--- src/rtl/alu_ui_pkg.sv ---
// alu_ui_pkg: shared FSM encodings and debounce constants for the ALU front end
package alu_ui_pkg;
    typedef enum logic [1:0] {
        S_LOW  = 2'd0,
        S_RISE = 2'd1,
        S_HIGH = 2'd2,
        S_FALL = 2'd3
    } db_state_t;
    localparam int DEBOUNCE_DEFAULT = 1000000;
    localparam int SIM_DEBOUNCE     = 4;
endpackage

--- src/rtl/debounce_cell.sv ---
// debounce_cell: 2-flop synchroniser plus counting FSM that qualifies level changes and flags accepted presses
module debounce_cell
    import alu_ui_pkg::*;
#(
    parameter int DEBOUNCE_CYCLES = DEBOUNCE_DEFAULT,
    parameter int CNT_W           = 20
) (
    input  logic clk,
    input  logic rst,
    input  logic din_raw,
    output logic level,
    output logic rise_pulse
);
    localparam logic [CNT_W-1:0] LAST = CNT_W'(DEBOUNCE_CYCLES - 1);
    logic [1:0]       sync_q;
    db_state_t        state_q;
    logic [CNT_W-1:0] cnt_q;
    logic             level_q;
    logic             pulse_q;
    logic             din_s;
    assign din_s = sync_q[1];
    // synchronise the raw input, then accept a change only after DEBOUNCE_CYCLES agreeing samples
    always_ff @(posedge clk) begin
        if (rst) begin
            sync_q  <= 2'b00;
            state_q <= S_LOW;
            cnt_q   <= '0;
            level_q <= 1'b0;
            pulse_q <= 1'b0;
        end else begin
            sync_q  <= {sync_q[0], din_raw};
            pulse_q <= 1'b0;
            case (state_q)
                S_LOW: if (din_s) begin
                    state_q <= S_RISE;
                    cnt_q   <= CNT_W'(1);
                end
                S_RISE: if (!din_s) begin
                    state_q <= S_LOW;
                    cnt_q   <= '0;
                end else if (cnt_q == LAST) begin
                    state_q <= S_HIGH;
                    level_q <= 1'b1;
                    pulse_q <= 1'b1;
                    cnt_q   <= '0;
                end else begin
                    cnt_q <= cnt_q + 1'b1;
                end
                S_HIGH: if (!din_s) begin
                    state_q <= S_FALL;
                    cnt_q   <= CNT_W'(1);
                end
                S_FALL: if (din_s) begin
                    state_q <= S_HIGH;
                    cnt_q   <= '0;
                end else if (cnt_q == LAST) begin
                    state_q <= S_LOW;
                    level_q <= 1'b0;
                    cnt_q   <= '0;
                end else begin
                    cnt_q <= cnt_q + 1'b1;
                end
                default: state_q <= S_LOW;
            endcase
        end
    end
    assign level      = level_q;
    assign rise_pulse = pulse_q;
endmodule

--- src/rtl/alu_input_conditioner.sv ---
// alu_input_conditioner: synchronises operand switches and debounces load buttons and op switch for top_2bit_alu
module alu_input_conditioner
    import alu_ui_pkg::*;
#(
    parameter int DEBOUNCE_CYCLES = DEBOUNCE_DEFAULT,
    parameter int CNT_W           = 20
) (
    input  logic       clk,
    input  logic       rst,
    input  logic [1:0] inA_raw,
    input  logic [1:0] inB_raw,
    input  logic       btnA_raw,
    input  logic       btnB_raw,
    input  logic       op_raw,
    output logic [1:0] inA,
    output logic [1:0] inB,
    output logic       btnLoadA,
    output logic       btnLoadB,
    output logic       op
);
    logic [1:0] a_s1_q, a_s2_q, b_s1_q, b_s2_q;
    logic       btn_a_level_unused, btn_b_level_unused, op_rise_unused;
    // operand switches only need metastability protection, not debouncing
    always_ff @(posedge clk) begin
        if (rst) begin
            a_s1_q <= 2'b00;
            a_s2_q <= 2'b00;
            b_s1_q <= 2'b00;
            b_s2_q <= 2'b00;
        end else begin
            a_s1_q <= inA_raw;
            a_s2_q <= a_s1_q;
            b_s1_q <= inB_raw;
            b_s2_q <= b_s1_q;
        end
    end
    debounce_cell #(.DEBOUNCE_CYCLES(DEBOUNCE_CYCLES), .CNT_W(CNT_W)) u_btn_a (
        .clk(clk), .rst(rst), .din_raw(btnA_raw), .level(btn_a_level_unused), .rise_pulse(btnLoadA)
    );
    debounce_cell #(.DEBOUNCE_CYCLES(DEBOUNCE_CYCLES), .CNT_W(CNT_W)) u_btn_b (
        .clk(clk), .rst(rst), .din_raw(btnB_raw), .level(btn_b_level_unused), .rise_pulse(btnLoadB)
    );
    debounce_cell #(.DEBOUNCE_CYCLES(DEBOUNCE_CYCLES), .CNT_W(CNT_W)) u_op (
        .clk(clk), .rst(rst), .din_raw(op_raw), .level(op), .rise_pulse(op_rise_unused)
    );
    assign inA = a_s2_q;
    assign inB = b_s2_q;
endmodule

--- config.mk ---
export PLATFORM = asap7
export DESIGN_NAME = alu_input_conditioner
export DESIGN_NICKNAME = d
export VERILOG_FILES = /design/src/rtl/alu_ui_pkg.sv /design/src/rtl/debounce_cell.sv /design/src/rtl/alu_input_conditioner.sv
export SDC_FILE = /design/constraint.sdc
export NUM_CORES = 1
export LEC_CHECK = 0
export ABC_CLOCK_PERIOD_IN_PS = 1080
export BUFFER_PORTS_ARGS = -buffer_cell BUFx2_ASAP7_75t_R
export CORE_MARGIN = 0.5
export CORE_UTILIZATION = 48
export CORNER = WC
export DETAILED_ROUTE_END_ITERATION = 16
export PLACE_DENSITY_LB_ADDON = 0.05
export SETUP_SLACK_MARGIN = 5.0
export SYNTH_ARGS = -nofsm -noshare
export SYNTH_HDL_FRONTEND = slang
export SYNTH_SLANG_ARGS = --single-unit
--- constraint.sdc ---
# times in ps, capacitances in fF
create_clock -name clk -period 1080 [get_ports clk]
set_clock_uncertainty 5 [all_clocks]
set_input_delay 54 -clock clk [delete_from_list [all_inputs] [get_ports clk]]
set_output_delay 54 -clock clk [all_outputs]
set_load 1 [all_outputs]
==> results of run 1 <==
logic make-up (layout without fill, tap and decap cells):
kind of cell | after synthesis | count (layout) | synth area share, %
and+or+nand+nor | 202 | 202 | 31.5
DFF | 83 | 83 | 39.0
buffers and inverters | 86 | 103 | 7.62
AOI/OAI and AO/OA | 91 | 91 | 18.7
xor gates and xnor gates | 12 | 12 | 3.13
path summary, 6_finish.rpt:
kind / startpoint / depth (start not counted) / slack [ps] / to
min: rst / 2 / 9 / u_btn_b.cnt_q[3]
max: u_op.cnt_q[0] / 5 / 581 / u_op.cnt_q[18]
min reg2reg: a_s1_q[0] / 1 / 62 / inA[0]
max reg2reg: u_op.cnt_q[0] / 5 / 581 / u_op.cnt_q[18]
state kept, by name, summed over array words and instances, names as in the netlist, 2 cells and up:
signal,count
u_btn_a.cnt_q,20
u_btn_b.cnt_q,20
u_op.cnt_q,20
a_s1_q,2
b_s1_q,2
inA,2
inB,2
u_btn_a.state_q,2
u_btn_a.sync_q,2
u_btn_b.state_q,2
u_btn_b.sync_q,2
u_op.state_q,2
u_op.sync_q,2
through the flow:
step / utilization, % / hold WS [ps] / cells / instance area, µm² / total power [mW]
2_1_floorplan: - / 58.6 / 474 / 62.0 / 0.0821
3_3_place_gp: 50.7 / 62.0 / 543 / 63.4 / 0.0828
3_5_place_dp: 50.7 / 62.8 / 543 / 63.4 / 0.0828
4_1_cts: 53.5 / 0.400 / 572 / 66.8 / 0.127
5_1_grt: 53.6 / 6.30 / 573 / 66.9 / 0.130
6_report: 53.6 / 8.89 / 573 / 66.9 / 0.126
per-layer routing:
layer,up-vias,part of all wire (%),global-route usage (%)
M7,-,0,0
M5,0,1.6,1.93
M1,1665,-,-
M3,124,49,15.5
M6,0,0,0
M2,2187,45,19.6
M4,16,5.0,2.92
cells in the final DEF (no fill, tap or decap), types with 6 or more instances in the layout:
cell type / n
OA211x2: 8
BUFx4: 9
NOR2x1: 29
NAND2x1: 19
OR2x2: 20
OR3x1: 31
XOR2x2: 6
OR5x1: 11
OA31x2: 10
INVx1: 57
OR4x1: 22
BUFx2: 28
OR4x2: 8
AND4x1: 8
OA21x2: 9
OAI21x1: 24
DFFHQNx1: 83
AND3x1: 17
AO21x1: 18
AOI21x1: 12
AND2x2: 22
worst max-delay path: cells and delay by family, from the launching register on:
| kind | cells | cell delay (ps) |
|---|---|---|
| xor+xnor | 1 | 51 |
| flops | 1 | 121 |
| simple gates | 4 | 299 |
cell type report:
cell class	count	area, µm²
fill	669	58.0
multi-input combinational	305	33.1
sequential	83	24.2
inverter	57	2.49
tap	82	2.39
timing repair buffer	30	2.22
clock inverter	7	1.63
clock buffer	9	0.919
power by group through the flow:
stage	logic (mW)	clock network (mW)	registers, mW
floorplan	0.00667	0	0.0755
global placement	0.00710	0	0.0757
detailed placement	0.00712	0	0.0757
CTS	0.00774	0.0470	0.0726
global route	0.00818	0.0489	0.0726
finish	0.00774	0.0457	0.0726
==> run_results.csv, run 1 <==
group,metric,value,unit
yosys,synth-main-ff-cell,"DFFHQNx1",
yosys,syn-instance-count,474,
min_path,min_path_type,"in -> reg",
clocking,cts_tree,"done",
placement,dpl.hpwl,654,µm
drt,wl_m3,470,µm
clocking,cts.path.max_buffers,2,
pwr,leakage,804,nW
clocking,clockRootBuffer,"BUFx4",
clocking,cts_hold_buf,13,
yosys,syn-num-nets,483,
sta,rsz0062_at_grt,"false",
critical_path,worst-setup-path-type,"reg -> reg",
clocking,cts-resized-gates,0,
pwr,clock_power_share,36.2,%
clocking,path_clk_slew,46,ps
final_layout,final_nets,495,
die,dieArea,153,µm²
drt,drc,0,
pwr,p_int,0.0909,mW
die,rows,41,
yosys,synth_top_area_cell,"DFFHQNx1",
drt,wl,967,µm
die,core_area,125,µm²
sta,setup_ws,581,ps
pwr,switchingPower,0.0342,mW
drt,avgViaCountPerCell,6.97,
drt,wl_m4,48,µm
critical_path,end_kind,"flop",
yosys,synth_seq_cells,83,
clocking,cts_sinks,83,
sta,period_share,46.2,%
die,start_util,49.6,%
yosys,yosysMostFrequentCell,"DFFHQNx1",
pwr,comb_power_share,6.1,%
status,run_status,"complete, no violations",
clocking,postCtsSetupBuffers,0,
sta,period_minus_slack,499,ps
pwr,powerDensity,1880,mW/mm²
placement,place_congestion,0.507,
grt,grt_use_total,8.13,%
clocking,insertion_delay,98,ps
pwr,pwr-share-seq,57.6,%
clocking,cts-buffers-inserted,9,
sta,tightest_slew,191,ps
final_layout,layout-drive-gt1-share,29.7,%
yosys,ys_warn_count,1,
final_layout,n_antenna_cell,0,
critical_path,critPathRequiredTime,1153,ps
placement,port_buffers,15,
yosys,async_flop_share,0,%
grt,grt_max_degree,38,
critical_path,worstPathCellList,"OR5x2 -> OR4x2 -> OR4x2 -> XOR2x2 -> AND2x2",
yosys,avgSynthCellArea,0.131,µm²
sta,tns,0,ps
yosys,ys_top_cells_by_area,"DFFHQNx1, OAI21x1, OR3x1",
yosys,synthTopCellsByCount,"DFFHQNx1, INVx1, OR3x1",
final_layout,area_growth_syn_to_layout,7.95,%
yosys,syn-cell-area,62.0,µm²
critical_path,cp.arrival,572,ps
drt,first_pass_iters,2,
sta,max_freq,2000,MHz
drt,wl_m2,432,µm
grt,grt_pass1_vias,3549,
die,die_x,12.4,µm
drt,wire_per_inst,1.69,µm
sta,final_max_slew_viol_count,0,
sta,relSlewSlack,40.4,%
sta,finalHoldViolCount,0,
drt,postRouteAntennaNets,0,
yosys,ys_seq_area_share,39.0,%
drt,vias,3992,
grt,grt_overflow_total,0,
sta,setup_viol,0,
critical_path,slowest_stage,"DFFHQNx1",
pwr,sw_frac_of_total,27.2,%
pwr,peakVddDrop,0.00185,V
die,io_pins,16,
flow_run,max_cap_viol_count,0,
die,fp.dieH,12.4,µm
critical_path,path_max_fanout,8,
grt,grt_pass1_wl,1600,µm
critical_path,crit_top_cell,"OR4x2",
critical_path,critPathLaunchType,"flop",
yosys,synth.distinct_cells,37,
critical_path,slowest_delay,121,ps
placement,post-place-ws,588,ps
drt,drt_iter0_markers,75,
clocking,h-tree-depth,3,
yosys,netlist.area_leader.share,39.0,%
Power figures use the tool's default switching activity.
==> inputs of run 2 (changes only) <==
- ABC_AREA: default -> 1
- ABC_CLOCK_PERIOD_IN_PS: 1080 -> 479
- clock period: 1080 -> 479 ps (I/O delays scaled with it)
==> run_results.csv, run 2 <==
group,metric,value,unit
status,run_status,"complete, no violations",
clocking,cts-resized-gates,0,
pwr,switchingPower,0.0769,mW
min_path,min_path_type,"in -> reg",
sta,finalHoldViolCount,0,
placement,port_buffers,15,
pwr,pwr-share-seq,52.4,%
yosys,async_flop_share,0,%
drt,avgViaCountPerCell,6.43,
yosys,synth_fa_ha_area_share,0,%
critical_path,slowest_delay,114,ps
grt,grt_max_degree,43,
clocking,clockRootBuffer,"BUFx4",
placement,dpl.hpwl,852,µm
drt,wl_m3,579,µm
pwr,sw_frac_of_total,24.7,%
placement,place_congestion,0.500,
clocking,postCtsSetupBuffers,0,
critical_path,path_buf_inv,1,
final_layout,final_nets,641,
final_layout,layout-drive-gt1-share,21.5,%
yosys,ys_warn_count,1,
drt,vias,4678,
critical_path,slowest_stage,"DFFHQNx1",
critical_path,end_kind,"flop",
clocking,h-tree-depth,3,
drt,wl,1190,µm
final_layout,nFillCells,771,
critical_path,critPathRequiredTime,552,ps
flow_run,max_cap_viol_count,0,
drt,wl_m2,535,µm
critical_path,worst-setup-path-type,"reg -> reg",
final_layout,n_antenna_cell,0,
pwr,powerDensity,3930,mW/mm²
pwr,p_int,0.233,mW
clocking,cts-buffers-inserted,9,
clocking,cts.path.max_buffers,2,
sta,period_share,92.8,%
drt,wire_per_inst,1.64,µm
clocking,cts_sinks,83,
clocking,path_clk_slew,43,ps
final_layout,layout.cells.most_common_list,"NAND2x1, DFFHQNx1, INVx1, NOR2x1, BUFx2",
drt,postRouteAntennaNets,0,
drt,drt_iter0_markers,58,
pwr,comb_power_share,5.4,%
drt,drc,0,
sta,relSlewSlack,33.2,%
yosys,avgSynthCellArea,0.121,µm²
yosys,netlist.area_leader.share,33.7,%
yosys,synth_seq_cells,83,
yosys,synth_comb_area_leader,"simple AND/OR/NAND/NOR gates",
pwr,clock_power_share,42.1,%
sta,tightest_slew,214,ps
final_layout,layout_commonest_cell,"NAND2x1",
yosys,synthTopCellsByCount,"NAND2x1, DFFHQNx1, INVx1",
sta,max_freq,2250,MHz
critical_path,path_max_fanout,6,
critical_path,worstPathCellList,"NOR2x2 -> NAND2x2 -> NOR2x1 -> NAND2x1 -> INVx2 -> NAND2x1 -> AO21x1 -> AND2x2",
sta,final_max_slew_viol_count,0,
clocking,insertion_delay,98,ps
critical_path,critPathTopFamily,"simple AND/OR/NAND/NOR gates",
yosys,syn-cell-area,71.7,µm²
die,dieArea,175,µm²
critical_path,crit_top_cell,"NAND2x1",
critical_path,cp.arrival,517,ps
critical_path,critPathLaunchType,"flop",
final_layout,area_growth_syn_to_layout,10.3,%
final_layout,reg.largest.list,"u_btn_a.cnt_q x20, u_btn_b.cnt_q x20, u_op.cnt_q x20",
die,core_area,148,µm²
die,start_util,48.6,%
die,rows,45,
die,io_pins,16,
grt,grt_pass1_vias,4439,
yosys,ys_seq_area_share,33.7,%
yosys,synthSimpleGateAreaFrac,37.8,%
yosys,synth_compound_area_share,19.0,%
sta,timing.hold.ws,23.8,ps
grt,grt_use_total,8.76,%
grt,grt_overflow_total,0,
clocking,cts_tree,"done",
pwr,leakage,889,nW
yosys,ys_top_cells_by_area,"DFFHQNx1, NAND2x1, NOR2x1",
yosys,yosysMostFrequentCell,"NAND2x1",
sta,rsz0062_at_grt,"false",
drt,first_pass_iters,3,
sta,tns,0,ps
drt,wl_m4,57,µm
die,die_x,13.2,µm
yosys,synth_xor_area_share,2.01,%
pwr,peakVddDrop,0.00138,V
die,fp.dieH,13.2,µm
grt,grt_pass1_wl,2000,µm
sta,period_minus_slack,444,ps
yosys,synth_top_area_cell,"DFFHQNx1",
yosys,synth.distinct_cells,30,
sta,setup_viol,0,
yosys,synth-main-ff-cell,"DFFHQNx1",
yosys,syn-num-nets,601,
yosys,syn-instance-count,592,
-- run 2: changes by cell type after synthesis, sizes merged, moves of 13 or more --
cell | previous run | this run
AOI21 | 12 | 43
OR4 | 30 | 3
NAND2 | 19 | 98
OR3 | 31 | 6
NOR2 | 29 | 75
OR5 | 13 | 0
NAND3 | 1 | 22
INV | 57 | 80
-- run 2: final timing paths --
kind,start,endpoint,slack (ps),depth (start not counted)
max,u_op.cnt_q[0],u_op.cnt_q[15],35,8
max reg2reg,u_op.cnt_q[0],u_op.cnt_q[15],35,8
min reg2reg,a_s1_q[0],inA[0],64,1
min,rst,u_btn_b.cnt_q[15],24,5
-- run 2: metrics by stage --
step / area [µm²] / power, mW / instances / setup WS, ps / util (%)
4_1_cts: 79.1 / 0.313 / 726 / 35.1 / 53.6
2_1_floorplan: 71.7 / 0.182 / 592 / 71.2 / -
3_5_place_dp: 74.8 / 0.185 / 689 / 42.2 / 50.6
5_1_grt: 79.1 / 0.319 / 727 / 15.7 / 53.6
6_report: 79.1 / 0.311 / 727 / 34.5 / 53.6
3_3_place_gp: 74.8 / 0.185 / 689 / 54.6 / 50.6
-- run 2: cell families (layout without fill, tap and decap cells) --
logic type / count (synthesis) / count (layout)
XOR/XNOR: 9 / 9
flip-flops: 83 / 83
AO/OA/AOI/OAI: 122 / 122
buffers and inverters: 102 / 147
AND/OR/NAND/NOR: 276 / 276
-- run 2: layer usage --
metal | track usage [%] | part of all wire [%]
M2 | 21.0 | 45
M3 | 17.0 | 49
M4 | 2.47 | 4.8
M5 | 2.32 | 1.5
M6 | 0 | 0
M7 | 0 | 0
-- run 2: timing repair --
| action | CTS | global route |
|---|---|---|
| endpoints found under the setup margin | 0 | 0 |
| hold endpoints to repair | 7 | 1 |
| hold buffers | 21 | 1 |
-- run 2: power by group through the flow --
stage	combinational, mW	clock [mW]	sequential, mW
finish	0.0169	0.131	0.163
global route	0.0179	0.138	0.163
CTS	0.0169	0.133	0.163
detailed placement	0.0147	0	0.170
global placement	0.0147	0	0.170
floorplan	0.0121	0	0.170
-- run 2: worst reg2reg max path, delay by kind of cell, from the launching register on --
kind	cells	stage delay, ps
flops	1	114
compound gates	1	32
buf+inv	1	37
simple gates	6	237
-- run 2: final cells by class --
| class | instances | area, µm² | share of cell area (%) |
|---|---|---|---|
| flip-flops and latches | 83 | 24.2 | 30.6 |
| clock buffers | 11 | 1.79 | 2.27 |
| clock inverters | 5 | 0.977 | 1.23 |
| repair buffers | 51 | 3.79 | 4.79 |
| inverters | 80 | 3.56 | 4.50 |
| well taps | 90 | 2.62 | 3.32 |
| multi-input cells | 407 | 42.2 | 53.3 |
==> inputs of run 3 (changes only) <==
- MAX_ROUTING_LAYER: default -> M5
==> run_results.csv, run 3 (synthesis gave the netlist of run 2 again) <==
group,metric,value,unit
placement,place_congestion,0.553,
clocking,cts-buffers-inserted,9,
critical_path,worstSetupStartpoint,"u_op.cnt_q[0]",
min_path,min_path_type,"in -> reg",
pwr,leakage,888,nW
critical_path,cp.arrival,513,ps
critical_path,worstPathCellList,"NOR2x2 -> NAND2x2 -> NOR2x1 -> NAND2x1 -> INVx2 -> NAND2x1 -> AO21x1 -> AND2x2",
die,fp.dieH,13.2,µm
clocking,cts-resized-gates,0,
final_layout,layout_commonest_cell,"NAND2x1",
drt,first_pass_iters,3,
final_layout,layout.cells.most_common_list,"NAND2x1, DFFHQNx1, INVx1, NOR2x1, BUFx2",
sta,rsz0062_at_grt,"false",
sta,setup_viol,0,
critical_path,reg2reg_from,"u_op.cnt_q[0]",
die,core_area,148,µm²
critical_path,worst-setup-path-type,"reg -> reg",
grt,grt_overflow_total,0,
clocking,insertion_delay,96,ps
sta,tns,0,ps
final_layout,layout-drive-gt1-share,21.4,%
drt,wire_per_inst,1.60,µm
clocking,cts.path.max_buffers,2,
drt,avgViaCountPerCell,6.34,
critical_path,crit_top_cell,"NAND2x1",
critical_path,critPathRequiredTime,550,ps
drt,drt_iter0_markers,65,
final_layout,nFillCells,782,
final_layout,area_growth_syn_to_layout,10.2,%
drt,postRouteAntennaNets,0,
die,die_x,13.2,µm
final_layout,ff_latch_area,24.2,µm²
status,run_status,"complete, no violations",
flow_run,max_cap_viol_count,0,
grt,grt_pass1_vias,4350,
placement,port_buffers,15,
final_layout,n_antenna_cell,0,
die,start_util,48.6,%
sta,max_freq,2260,MHz
sta,setup_ws,36.8,ps
clocking,h-tree-depth,3,
critical_path,path_max_fanout,6,
critical_path,slowest_stage,"DFFHQNx1",
die,dieArea,175,µm²
grt,grt_use_total,11.1,%
critical_path,slowest_delay,113,ps
grt,grt_max_degree,43,
pwr,peakVddDrop,0.00180,V
critical_path,r2r_setup_slack,37,ps
critical_path,endpoint,"u_op.cnt_q[15]",
critical_path,critPathLaunchType,"flop",
clocking,cts_tree,"done",
clocking,cts_sinks,83,
clocking,clockRootBuffer,"BUFx4",
drt,vias,4605,
die,rows,45,
final_layout,final_nets,640,
drt,wl_m2,533,µm
critical_path,end_kind,"flop",
drt,wl,1160,µm
sta,relSlewSlack,33.3,%
pwr,powerDensity,3930,mW/mm²
drt,wl_m3,564,µm
drt,wl_m4,40,µm
placement,post-place-ws,42.5,ps
sta,period_share,92.3,%
critical_path,regToRegEndpoint,"u_op.cnt_q[15]",
sta,finalHoldViolCount,0,
final_layout,multi_input_area,42.2,µm²
sta,period_minus_slack,442,ps
grt,grt_pass1_wl,1960,µm
die,io_pins,16,
drt,drc,0,
clocking,path_clk_slew,43,ps
sta,tightest_slew,213,ps
placement,dpl.hpwl,842,µm
final_layout,reg.largest.list,"u_btn_a.cnt_q x20, u_btn_b.cnt_q x20, u_op.cnt_q x20",
clocking,cts_hold_buf,20,
sta,final_max_slew_viol_count,0,
critical_path,r2r_cells,8,
clocking,postCtsSetupBuffers,0,
==> run 3: cell count changes in the layout (fill, tap and decap cells not counted), sizes merged <==
| cell | change |
|---|---|
| BUF | -1 |
==> run 3: worst min path at each step <==
stage	start	end	slack, ps	depth (start not counted)
floorplan	inA_raw[0]	a_s1_q[0]	30	1
global placement	inB_raw[1]	b_s1_q[1]	56	2
CTS	btnA_raw	u_btn_a.sync_q[0]	0.2	4
global route	rst	u_btn_b.cnt_q[15]	0.6	4
detailed placement	inB_raw[0]	b_s1_q[0]	56	2
finish	rst	u_btn_b.cnt_q[2]	3	4
==> run 3: final cells by class <==
type | instances | area share (%)
repair buffers | 50 | 4.71
clock inverters | 5 | 1.18
well taps | 90 | 3.32
inverters | 80 | 4.50
clock buffers | 11 | 2.27
multi-input cells | 407 | 53.4
flip-flops and latches | 83 | 30.6
==> run 3: report_power, final <==
| part | internal, mW | leakage (nW) | switching [mW] |
|---|---|---|---|
| Clock | 0.0654 | 44.3 | 0.0654 |
| Combinational | 0.00623 | 631 | 0.00989 |
| Sequential | 0.162 | 212 | 0.00134 |
==> run 3: per-layer routing <==
layer	global-route usage [%]	up-vias	share of wire, %
M5	2.51	0	1.7
M6	-	0	0
M7	-	-	0
M2	21.1	2504	46
M4	1.47	16	3.5
M1	-	1971	-
M3	16.6	114	49
==> run 3: per-stage QoR <==
step	cells	hold WS, ps	power (mW)	utilization, %	instance area, µm²
floorplan	592	29.9	0.182	-	71.7
global placement	689	55.8	0.185	50.6	74.8
detailed placement	689	56.0	0.185	50.6	74.8
CTS	725	0.157	0.313	53.5	78.9
global route	726	0.644	0.319	53.5	79.0
finish	726	2.69	0.311	53.5	79.0
==> run 3: worst max-delay path: cells and delay by family, from the launching register on <==
family / cells / cell delay (ps)
buf+inv: 1 / 37
compound gates: 1 / 32
simple gates: 6 / 234
flops: 1 / 113
